<file path="src/rtl/ks_pkg.sv">
// Shared constants and the generate/propagate pair type for the 4-bit Kogge-Stone adder.
// The adder top is kogge_stone_add4. Defining KS4_OVF_EN adds the signed-overflow outputs ovf and ovf_q.
package ks_pkg;

  localparam int WIDTH  = 4;
  localparam int LEVELS = 2;

  typedef struct packed {
    logic g;
    logic p;
  } gp_t;

  function automatic gp_t gp_leaf(input logic a_bit, input logic b_bit);
    gp_t r;
    r.g = a_bit & b_bit;
    r.p = a_bit ^ b_bit;
    return r;
  endfunction

endpackage

</file>
<file path="src/rtl/ks_gp_cell.sv">
// Black prefix cell that merges a high (G,P) group with the adjacent low group.
// A grey cell is this same cell with its P output left unused.
module ks_gp_cell
  import ks_pkg::*;
(
  input  gp_t hi,
  input  gp_t lo,
  output gp_t out
);

  assign out.g = hi.g | (hi.p & lo.g);
  assign out.p = hi.p & lo.p;

endmodule

</file>
<file path="src/rtl/kogge_stone_add4.sv">
// 4-bit Kogge-Stone adder with a combinational result and a 1-cycle registered copy.
// Defining KS4_OVF_EN adds the signed-overflow outputs ovf (comb) and ovf_q (registered).
module kogge_stone_add4
  import ks_pkg::*;
(
  input  logic             clk,
  input  logic             rst_n,
  input  logic [WIDTH-1:0] a,
  input  logic [WIDTH-1:0] b,
  input  logic             cin,
  input  logic             in_valid,
  output logic [WIDTH-1:0] sum,
  output logic             cout,
  output logic [WIDTH-1:0] sum_q,
  output logic             cout_q,
  output logic             out_valid
`ifdef KS4_OVF_EN
  ,
  output logic             ovf,
  output logic             ovf_q
`endif
);

  gp_t [WIDTH-1:0]  gp [0:LEVELS];
  logic [WIDTH-1:0] prop;
  logic [WIDTH-1:0] carry;
  logic [WIDTH-1:0] top_p_unused;

  logic [WIDTH-1:0] sum_p1;
  logic             cout_p1;
  logic             vld_p1;

  genvar i, lv;

  // Level 0: per-bit generate/propagate, with cin folded into bit 0's generate
  for (i = 0; i < WIDTH; i++) begin : g_leaf
    assign prop[i] = a[i] ^ b[i];
    if (i == 0) begin : g_bit0
      assign gp[0][i].g = (a[i] & b[i]) | (prop[i] & cin);
      assign gp[0][i].p = prop[i];
    end else begin : g_bitn
      assign gp[0][i] = gp_leaf(a[i], b[i]);
    end
  end

  for (lv = 1; lv <= LEVELS; lv++) begin : g_level
    localparam int SPAN = 1 << (lv - 1);
    for (i = 0; i < WIDTH; i++) begin : g_col
      if (i >= SPAN) begin : g_cell
        ks_gp_cell u_cell (
          .hi  (gp[lv-1][i]),
          .lo  (gp[lv-1][i-SPAN]),
          .out (gp[lv][i])
        );
      end else begin : g_pass
        assign gp[lv][i] = gp[lv-1][i];
      end
    end
  end

  // After the last level every group reaches bit 0, so G is the carry and P is dead
  for (i = 0; i < WIDTH; i++) begin : g_carry
    assign carry[i]        = gp[LEVELS][i].g;
    assign top_p_unused[i] = gp[LEVELS][i].p;
  end

  assign sum  = prop ^ {carry[WIDTH-2:0], cin};
  assign cout = carry[WIDTH-1];

  // Stage p0 -> p1: registered result, captured only when the input is qualified
  always_ff @(posedge clk or negedge rst_n) begin
    if (!rst_n) begin
      vld_p1  <= 1'b0;
      sum_p1  <= '0;
      cout_p1 <= 1'b0;
    end else begin
      vld_p1 <= in_valid;
      if (in_valid) begin
        sum_p1  <= sum;
        cout_p1 <= cout;
      end
    end
  end

  assign sum_q     = sum_p1;
  assign cout_q    = cout_p1;
  assign out_valid = vld_p1;

`ifdef KS4_OVF_EN
  logic ovf_p1;

  assign ovf = carry[WIDTH-2] ^ carry[WIDTH-1];

  always_ff @(posedge clk or negedge rst_n) begin
    if (!rst_n) begin
      ovf_p1 <= 1'b0;
    end else if (in_valid) begin
      ovf_p1 <= ovf;
    end
  end

  assign ovf_q = ovf_p1;
`endif

endmodule

</file>
<file path="config.mk">
export PLATFORM = asap7
export DESIGN_NAME = kogge_stone_add4
export DESIGN_NICKNAME = d
export VERILOG_FILES = /design/src/rtl/ks_pkg.sv /design/src/rtl/ks_gp_cell.sv /design/src/rtl/kogge_stone_add4.sv
export SDC_FILE = /design/constraint.sdc
export NUM_CORES = 1
export LEC_CHECK = 0
export BUFFER_PORTS_ARGS = -buffer_cell BUFx2_ASAP7_75t_R
export CORE_UTILIZATION = 35
export CORNER = TC
export CTS_BUF_LIST = BUFx2_ASAP7_75t_R
export DETAILED_ROUTE_END_ITERATION = 12
export PLACE_DENSITY = 0.64
export SYNTH_ARGS = -nofsm -noshare
export SYNTH_HDL_FRONTEND = slang
export SYNTH_HIERARCHICAL = 1
export SYNTH_MINIMUM_KEEP_SIZE = 0
export SYNTH_SLANG_ARGS = --single-unit
</file>
<file path="constraint.sdc">
# times in ps, capacitances in fF
create_clock -name clk -period 240 [get_ports clk]
set_clock_uncertainty 5 [all_clocks]
set_input_delay 36 -clock clk [delete_from_list [all_inputs] [get_ports clk]]
set_output_delay 36 -clock clk [all_outputs]
set_load 3 [all_outputs]
</file>
==> results of run 1 <==
critical path, cell delays in order:
cell and delay (ps):
BUFx2_ASAP7_75t_R 18, FAx1_ASAP7_75t_R 34, INVx1_ASAP7_75t_R 19, AO21x2_ASAP7_75t_R 30
XOR2x1_ASAP7_75t_R 27, BUFx2_ASAP7_75t_R 25
report_power, final:
part | leakage (nW) | total (mW) | internal [mW] | switching, mW
Combinational | 4.41 | 0.0498 | 0.0249 | 0.0249
Clock | 0.205 | 0.0222 | 0.0126 | 0.00955
Sequential | 1.07 | 0.0330 | 0.0306 | 0.00241
Total | 5.69 | 0.105 | 0.0681 | 0.0369
metal layers:
layer / track usage (%) / vias up
M7: 0 / -
M6: 0 / 0
M5: 4.73 / 2
M4: 2.60 / 13
M3: 5.80 / 31
M2: 6.28 / 203
M1: - / 180
per-stage QoR:
step	instance area, sq um	utilization, %	cells
after floorplan	6.09	-	49
after global placement	8.53	55.7	99
after detailed placement	8.53	55.7	99
after CTS	8.82	57.6	103
after global routing	8.82	57.6	103
final	8.82	57.6	103
registers in the layout, indices dropped and copies added (netlist names):
| register | flops |
|---|---|
| cout_q | 1 |
| out_valid | 1 |
| sum_q | 4 |
worst paths after layout:
| kind | from | endpoint | slack (ps) |
|---|---|---|---|
| worst max-delay path | b[0] | sum[2] | 9 |
| worst min-delay path | rst_n | sum_q[1] | 5 |
| worst max register to register | sum_q[1] | sum_q[1] | 115 |
| worst min register to register | cout_q | cout_q | 65 |
| max in group asynchronous | rst_n | sum_q[3] | 211 |
| min in group clk | in_valid | out_valid | 10 |
what timing repair did:
action                                 in CTS  in global routing
endpoints found under the hold margin       6                  0
hold buffers                                1                  0
gates resized for setup                     0                  0
final cells by class:
type	instances	area, sq um
Clock buffer	3	0.219
Fill cell	102	6.49
Inverter	9	0.394
Multi-Input combinational cell	27	3.09
Sequential cell	6	2.27
Tap cell	28	0.816
Tie cell	6	0.262
Timing Repair Buffer	24	1.76
==> implementation parameters, run 1 <==
Parameter                              Value

Critical path
  Worst setup path category ... in -> out
  Critical Path Start Type ... input pin
  Category of the worst setup path capture point ... output pin
  Required time reported for the critical path endpoint ... approximately 200 ps
  Count of cells along the worst register-to-register path ... 2
  Signal arrival time at the worst endpoint ... approximately 190 ps
  Critical Path Fanout Max ... 2

Detailed routing
  DR vias ... ~430
  Router iterations before antenna repair ... 2
  Violation count after the first detailed-routing iteration ... 5
  Drt drc ... 0
  Total M4 wirelength after detailed routing ... about 16 um
  Total length of routed M3 wires ... ~37 um
  Number of nets with antenna violations after detailed routing ... 0
  Post-detailed-route via-to-cell ratio ... 4.17
  Avg WL per Cell ... around 0.91 um
  Aggregate routed wire length ... approximately 94 um
  WL M2 ... between 20 and 30 um

Timing
  Worst hold-check slack ... ~4.6 ps
  Fin. Hold Viols ... 0
  Final TNS setup ... 0 ps
  Max frequency ... roughly 4.3 GHz
  Setup slack after layout ... roughly 8.6 ps
  Worst max-slew margin expressed relative to the limit ... between 80% and 90%
  Final period demand of the worst path ... 231 ps
  Unrepaired setup endpoints after global routing ... no
  Count of final setup violators ... 0
  Portion of the clock cycle consumed by the worst path in the final layout ... 96.4%
  Slew @ Worst Pin ... 61.5 ps
  Pins Over Slew Limit ... 0

Clock tree
  Post-CTS setup repair buffer count ... 0
  CTS root buf ... BUFx2_ASAP7_75t_R
  Num CTS Buffers ... 3
  TritonCTS clock tree ... built
  Buffers from clock root to sink, at most ... 2
  Clock latency reported for the late side of the worst-skew pair ... approximately 35 ps
  Maximum level of the CTS H-tree ... 1
  Clock sink count ... 6
  Clock-pin slew reported for the worst setup and hold paths after clock tree synthesis ... 12 ps

Power
  Power per Cell Area ... 11900 nW/um^2
  P_leak ... 5.69 nW
  Overall power ... roughly 0.10 mW
  Peak ir drop on the vdd network ... ~2.8 mV

Cells and area
  Synthesis-to-layout area growth ... 50.1%
  Fraction of final layout cells with drive strength greater than 1 ... between 60% and 70%
  Layout Nets ... 90
  Number of diodes added for antenna fixing ... 0
  Most used cells in the layout excluding fill and tap cells ... BUFx2_ASAP7_75t_R, INVx1_ASAP7_75t_R, AO21x2_ASAP7_75t_R
  Most frequent standard cell in the layout excluding fill and tap cells ... BUFx2_ASAP7_75t_R

Floorplanning
  Count of standard-cell rows ... 14
  Top-level port count ... 23
  Die Width ... between 6 and 7 um
  Die Outline Area ... roughly 37 sq um
  Effective utilization at floorplan ... between 30% and 40%
  Height of the die ... 6.10 um
  Area of the placeable core ... about 15 sq um

Synth
  Count of yosys warnings during synthesis ... 37
  Area of the mapped netlist ... between 5 and 6 sq um
  Post-synthesis area per instance ... roughly 0.13 sq um
  Post-Syn Instances ... 44

GRT
  First-pass GRT wire length ... ~160 um
  Vias in the first global route ... roughly 440
  Gr usage total ... 3.80%
  Largest net degree at the start of global routing ... 10
  Congestion Overflow GR ... 0

Placed design
  Worst slack at placement ... around 7.7 ps
  Placed wire-length estimate ... roughly 85 um
  Port Buffers ... 22
  Placer's final routability congestion estimate ... approximately 0.46

Outcome
  Status ... complete, no violations

Job
  Max-capacitance violation count ... 0

Hold path
  Class of the tightest hold or removal check ... in -> async
(Power assumes the default switching activity.)
==> run 2, diff against run 1 <==
==> constraint.sdc (replaced) <==
# times in ps, capacitances in fF
create_clock -name clk -period 240 [get_ports clk]
set_clock_uncertainty 5 [all_clocks]
set_input_delay 12 -clock clk [delete_from_list [all_inputs] [get_ports clk]]
set_output_delay 12 -clock clk [all_outputs]
set_load 3 [all_outputs]
==> implementation parameters, run 2 (synthesis gave the netlist of run 1 again) <==
Parameter                              Value

Outcome
  Status ... complete, no violations

Clock tree
  Num CTS Buffers ... 3 (unchanged)
  Clock-pin slew reported for the worst setup and hold paths after clock tree synthesis ... 11 ps (about the same)
  Maximum level of the CTS H-tree ... 1 (unchanged)
  Clock latency reported for the late side of the worst-skew pair ... 35 ps (about the same)
  Gates resized, CTS repair ... 0 (unchanged)
  Hold buffer count at CTS ... 4 (+3)
  Post-CTS setup repair buffer count ... 0 (unchanged)
  Clock sink count ... 6 (unchanged)
  Buffers from clock root to sink, at most ... 2 (unchanged)
  TritonCTS clock tree ... built
  CTS root buf ... BUFx2_ASAP7_75t_R

Floorplanning
  Area of the placeable core ... 15.3 sq um (unchanged)
  Die Width ... 6.10 um (unchanged)
  Height of the die ... 6.10 um (unchanged)
  Die Outline Area ... 37.2 sq um (unchanged)
  Top-level port count ... 23 (unchanged)
  Effective utilization at floorplan ... 38.4% (unchanged)
  Count of standard-cell rows ... 14 (unchanged)

Critical path
  Critical Path Fanout Max ... 4 (+2)
  Count of cells along the worst register-to-register path ... 2 (unchanged)
  Category of the worst setup path capture point ... output pin
  Signal arrival time at the worst endpoint ... 167 ps (-23 ps)
  Critical Path Start Type ... input pin
  Crit path from ... b[2]
  Required time reported for the critical path endpoint ... 223 ps (+24 ps)
  Worst reg2reg path startpoint ... sum_q[1]
  End point of the critical path ... sum[3]
  Terminus of the critical flop-to-flop path ... sum_q[1]
  Setup slack of the most critical reg-to-reg path ... 115 ps (about the same)
  Worst setup path category ... in -> out

Detailed routing
  Drt drc ... 0 (unchanged)
  Router iterations before antenna repair ... 2 (unchanged)
  Aggregate routed wire length ... 97 um (+3.2%)
  Avg WL per Cell ... 0.924 um (+1.2%)
  Violation count after the first detailed-routing iteration ... 1 (-4)
  Post-detailed-route via-to-cell ratio ... 4.10 (-1.4%)
  Number of nets with antenna violations after detailed routing ... 0 (unchanged)
  DR vias ... 431 (+0.47%)

Job
  Max-capacitance violation count ... 0 (unchanged)

GRT
  Congestion Overflow GR ... 0 (unchanged)
  First-pass GRT wire length ... 173 um (+5.5%)
  Gr usage total ... 3.92% (+0.12 points)
  Largest net degree at the start of global routing ... 10 (unchanged)
  Vias in the first global route ... 486 (+11%)

Cells and area
  Layout Nets ... 92 (+2.2%)
  Fraction of final layout cells with drive strength greater than 1 ... 61.0% (+1.0 points)
  Non-Filler Instances ... 105 (+1.9%)
  Layout fillers ... 95 (-6.9%)
  Most used cells in the layout excluding fill and tap cells ... BUFx2_ASAP7_75t_R, INVx1_ASAP7_75t_R, AO21x2_ASAP7_75t_R
  Synthesis-to-layout area growth ... 52.4%
  Flip-flop count of the largest register after layout ... 4 (unchanged)
  Most frequent standard cell in the layout excluding fill and tap cells ... BUFx2_ASAP7_75t_R
  Number of diodes added for antenna fixing ... 0 (unchanged)

Power
  Peak ir drop on the vdd network ... 2.62 mV (-5.5%)
  Part of the total power dissipated in the clock network ... 21.0% (about the same)
  Logic pwr share ... 47.5% (about the same)
  Switching power as a share of total power ... 35.1% (about the same)
  Sequential share of power ... 31.5% (about the same)
  Internal Pwr Total ... 0.0681 mW (about the same)
  Switching power total ... 0.0368 mW (-0.14%)
  P_leak ... 5.79 nW (+1.8%)
  Power per Cell Area ... 11700 nW/um^2 (-1.5%)

Hold path
  Hold wc startpoint ... in_valid
  Class of the tightest hold or removal check ... in -> reg

Timing
  Worst max-slew margin expressed relative to the limit ... 80.0% (-0.80 points)
  Portion of the clock cycle consumed by the worst path in the final layout ... 76.8% (-20 points)
  Pins Over Slew Limit ... 0 (unchanged)
  Max frequency ... 5.43 GHz (+26%)
  Final TNS setup ... 0 ps (unchanged)
  Fin. Hold Viols ... 0 (unchanged)
  Unrepaired setup endpoints after global routing ... no
  Count of final setup violators ... 0 (unchanged)
  Slew @ Worst Pin ... 64.0 ps (+2.56 ps)
  Final period demand of the worst path ... 184 ps (-47.1 ps)

Placed design
  Cell count after placement ... 98 (-1.0%)
  Port Buffers ... 22 (unchanged)
  Placed wire-length estimate ... 88.6 um (+4.1%)
  Placer's final routability congestion estimate ... 0.464 (+0.13%)
==> run 2: cell types whose count changed in the layout (fill, tap and decap cells not counted), sizes merged <==
cell and change:
BUF +2
==> run 2: layout make-up <==
class                      instances  area [sq um]  share of cell area [%]
tap                               28         0.816                    9.12
inverter                           9         0.394                    4.40
tie                                6         0.262                    2.93
timing repair buffer              26          1.90                    21.2
multi-input combinational         27          3.09                    34.5
sequential                         6          2.27                    25.4
clock buffer                       3         0.219                    2.44
==> run 2: worst min-delay path by stage <==
stage	to	slack [ps]	depth (start not counted)
floorplan	cout_q	-14	0
global placement	sum_q[1]	4	1
detailed placement	sum_q[0]	4	1
CTS	out_valid	2	2
global route	out_valid	2	2
finish	out_valid	2	2
==> run 2: stage by stage <==
| stage | worst slack [ps] | instance area (sq um) | hold slack, ps | power (mW) | utilization (%) |
|---|---|---|---|---|---|
| floorplan | 63.0 | 6.09 | -14.2 | 0.0670 | - |
| global placement | 46.9 | 8.44 | 4.17 | 0.0826 | 55.1 |
| detailed placement | 45.0 | 8.44 | 4.16 | 0.0828 | 55.1 |
| CTS | 54.1 | 8.95 | 1.66 | 0.106 | 58.5 |
| global route | 48.5 | 8.95 | 1.87 | 0.110 | 58.5 |
| finish | 55.7 | 8.95 | 2.24 | 0.105 | 58.5 |
==> run 2: worst max-delay path, cell delays in order <==
cell and delay [ps]:
BUFx2_ASAP7_75t_R 17, XOR2x2_ASAP7_75t_R 32, AO21x2_ASAP7_75t_R 27, AO21x2_ASAP7_75t_R 27, XOR2x1_ASAP7_75t_R 26, BUFx2_ASAP7_75t_R 25
==> run 2: per-layer routing <==
layer  up-vias  track usage (%)  routed length [um]
M7           -                0                   0
M6           0                0                   0
M5           0             4.37                  10
M4          11             2.48                  13
M3          29             7.25                  44
M2         207             5.64                  29
M1         184                -                   -
==> run 2: power groups by stage <==
stage | Clock (mW) | Sequential, mW | Combinational [mW]
2_1_floorplan | 0 | 0.0333 | 0.0338
3_3_place_gp | 0 | 0.0334 | 0.0491
3_5_place_dp | 0 | 0.0335 | 0.0493
4_1_cts | 0.0226 | 0.0331 | 0.0504
5_1_grt | 0.0242 | 0.0333 | 0.0524
6_report | 0.0221 | 0.0331 | 0.0498
==> run 3, diff against run 2 <==
- PLACE_DENSITY: 0.64 -> 0.66
- clock period: 240 -> 166 ps (I/O delays scaled with it)
==> implementation parameters, run 3 (synthesis gave the netlist of run 1 again) <==
Parameter                              Value

Outcome
  Status ... complete, no violations

Timing
  Unrepaired setup endpoints after global routing ... yes
  Worst hold-check slack ... 8.29 ps (+6.05 ps)
  Final TNS setup ... 0 ps (unchanged)
  Final period demand of the worst path ... between 150 and 200 ps
  Slew @ Worst Pin ... 62.5 ps (-1.50 ps)
  Portion of the clock cycle consumed by the worst path in the final layout ... 99.1%
  Max frequency ... between 6 and 7 GHz
  Fin. Hold Viols ... 0 (unchanged)
  Setup slack after layout ... 1.51 ps (-54.2 ps)
  Worst max-slew margin expressed relative to the limit ... 80.5% (+0.47 points)
  Pins Over Slew Limit ... 0 (unchanged)
  Count of final setup violators ... 0 (unchanged)

Cells and area
  Layout fillers ... 92 (-3.2%)
  Synthesis-to-layout area growth ... 72.4%
  Multi-input combinational cell area ... 3.09 sq um (unchanged)
  Reg area ... 2.27 sq um (unchanged)
  Flip-flop count of the largest register after layout ... 4 (unchanged)
  Most used cells in the layout excluding fill and tap cells ... BUFx2_ASAP7_75t_R, INVx1_ASAP7_75t_R, AO21x2_ASAP7_75t_R, BUFx3_ASAP7_75t_R
  Core utilization of the finished layout ... 66.2% (+7.7 points)
  Non-Filler Instances ... 111 (+5.7%)
  Area of all placed cells without fillers ... 10.1 sq um (+13%)
  Most frequent standard cell in the layout excluding fill and tap cells ... BUFx2_ASAP7_75t_R
  Layout Nets ... 98 (+6.5%)
  Fraction of final layout cells with drive strength greater than 1 ... 63.9% (+2.8 points)
  Number of diodes added for antenna fixing ... 0 (unchanged)

Placed design
  Placer's final routability congestion estimate ... 0.461 (-0.67%)
  Port Buffers ... 22 (unchanged)
  Worst slack at placement ... -26.3 ps (-71.3 ps)
  Placed wire-length estimate ... 89 um (+0.45%)
  Area after detailed placement ... 8.70 sq um (+3.1%)
  Cell count after placement ... 101 (+3.1%)

GRT
  Gr usage total ... 4.05% (+0.12 points)
  Largest net degree at the start of global routing ... 10 (unchanged)
  Congestion Overflow GR ... 0 (unchanged)
  Vias in the first global route ... 505 (+3.9%)
  First-pass GRT wire length ... 178 um (+2.9%)

Detailed routing
  Violation count after the first detailed-routing iteration ... 4 (+3)
  Router iterations before antenna repair ... 2 (unchanged)
  Avg WL per Cell ... 0.964 um (+4.3%)
  Post-detailed-route via-to-cell ratio ... 4.05 (-1.2%)
  Number of nets with antenna violations after detailed routing ... 0 (unchanged)
  DR vias ... 450 (+4.4%)
  Drt drc ... 0 (unchanged)
  Aggregate routed wire length ... 107 um (+10%)

Power
  Power per Cell Area ... 16200 nW/um^2 (+38%)
  Sequential share of power ... 29.1% (-2.4 points)
  Overall power ... 0.164 mW (+57%)
  Internal Pwr Total ... 0.109 mW (+60%)
  Logic pwr share ... 51.4% (+3.9 points)
  Part of the total power dissipated in the clock network ... 19.5% (-1.5 points)
  Peak ir drop on the vdd network ... 4.30 mV (+64%)
  P_leak ... 7.60 nW (+31%)
  Switching power total ... 0.0552 mW (+50%)
  Switching power as a share of total power ... 33.6% (-1.5 points)

Clock tree
  Clock-pin slew reported for the worst setup and hold paths after clock tree synthesis ... 12 ps (about the same)
  Clock latency reported for the late side of the worst-skew pair ... 35 ps (about the same)
  Clock sink count ... 6 (unchanged)
  TritonCTS clock tree ... built
  Num CTS Buffers ... 3 (unchanged)
  Maximum level of the CTS H-tree ... 1 (unchanged)
  CTS root buf ... BUFx2_ASAP7_75t_R
  Buffers from clock root to sink, at most ... 2 (unchanged)

Floorplanning
  Height of the die ... 6.10 um (unchanged)
  Count of standard-cell rows ... 14 (unchanged)
  Die Width ... 6.10 um (unchanged)
  Effective utilization at floorplan ... 38.4% (unchanged)
  Area of the placeable core ... 15.3 sq um (unchanged)
  Die Outline Area ... 37.2 sq um (unchanged)
  Top-level port count ... 23 (unchanged)

Job
  Max-capacitance violation count ... 0 (unchanged)

Critical path
  Setup slack of the most critical reg-to-reg path ... 41 ps (-74 ps)
  Category of the worst setup path capture point ... output pin
  Worst setup path category ... in -> out
  Signal arrival time at the worst endpoint ... 151 ps (-16 ps)
  Critical Path Fanout Max ... 3 (-1)
  Critical Path Start Type ... input pin
  Required time reported for the critical path endpoint ... 153 ps (-70 ps)

Hold path
  Class of the tightest hold or removal check ... in -> async
-- run 3: cell count changes in the layout (fill, tap and decap cells not counted), sizes merged --
cell and delta:
BUF +6
-- run 3: power groups by stage --
stage | Combinational, mW | Sequential (mW) | Clock (mW)
3_3_place_gp | 0.0741 | 0.0485 | 0
4_1_cts | 0.0829 | 0.0480 | 0.0323
5_1_grt | 0.0883 | 0.0483 | 0.0347
3_5_place_dp | 0.0746 | 0.0485 | 0
6_report | 0.0846 | 0.0478 | 0.0320
2_1_floorplan | 0.0488 | 0.0481 | 0
-- run 3: layout make-up --
class / instances / area share [%]
repair buffers: 32 / 30.4
flip-flops and latches: 6 / 22.4
inverters: 9 / 3.88
multi-input cells: 27 / 30.5
well taps: 28 / 8.06
tie cells: 6 / 2.59
clock buffers: 3 / 2.16
-- run 3: path summary, 6_finish.rpt --
path / start / to / cells after the start
worst max-delay path: a[2] / sum[3] / 6
worst min-delay path: rst_n / sum_q[0] / 4
worst max register to register: sum_q[1] / sum_q[1] / 2
worst min register to register: cout_q / cout_q / 2
max in group asynchronous: rst_n / sum_q[2] / 4
min in group clk: cin / sum_q[0] / 4
-- run 3: timing repair --
item                                    CTS  global route
setup buffers                             1             1
resized for setup                        15             5
pin swaps                                 8             6
endpoints found under the hold margin     7             0
endpoints found under the setup margin    3             3
hold buffers                              5             0
-- run 3: critical path: stages --
cell	delay, ps
BUFx6f_ASAP7_75t_R	13
XOR2x2_ASAP7_75t_R	28
AO21x2_ASAP7_75t_R	25
AO21x2_ASAP7_75t_R	27
XOR2x1_ASAP7_75t_R	26
BUFx3_ASAP7_75t_R	22
-- run 3: layer usage --
layer  track usage, %  up-vias  wire length [um]
M7                  0        -                 0
M4               2.95       12                16
M3               7.80       30                50
M1                  -      197                 -
M2               5.64      211                32
M6                  0        0                 0
M5               3.88        0                 8
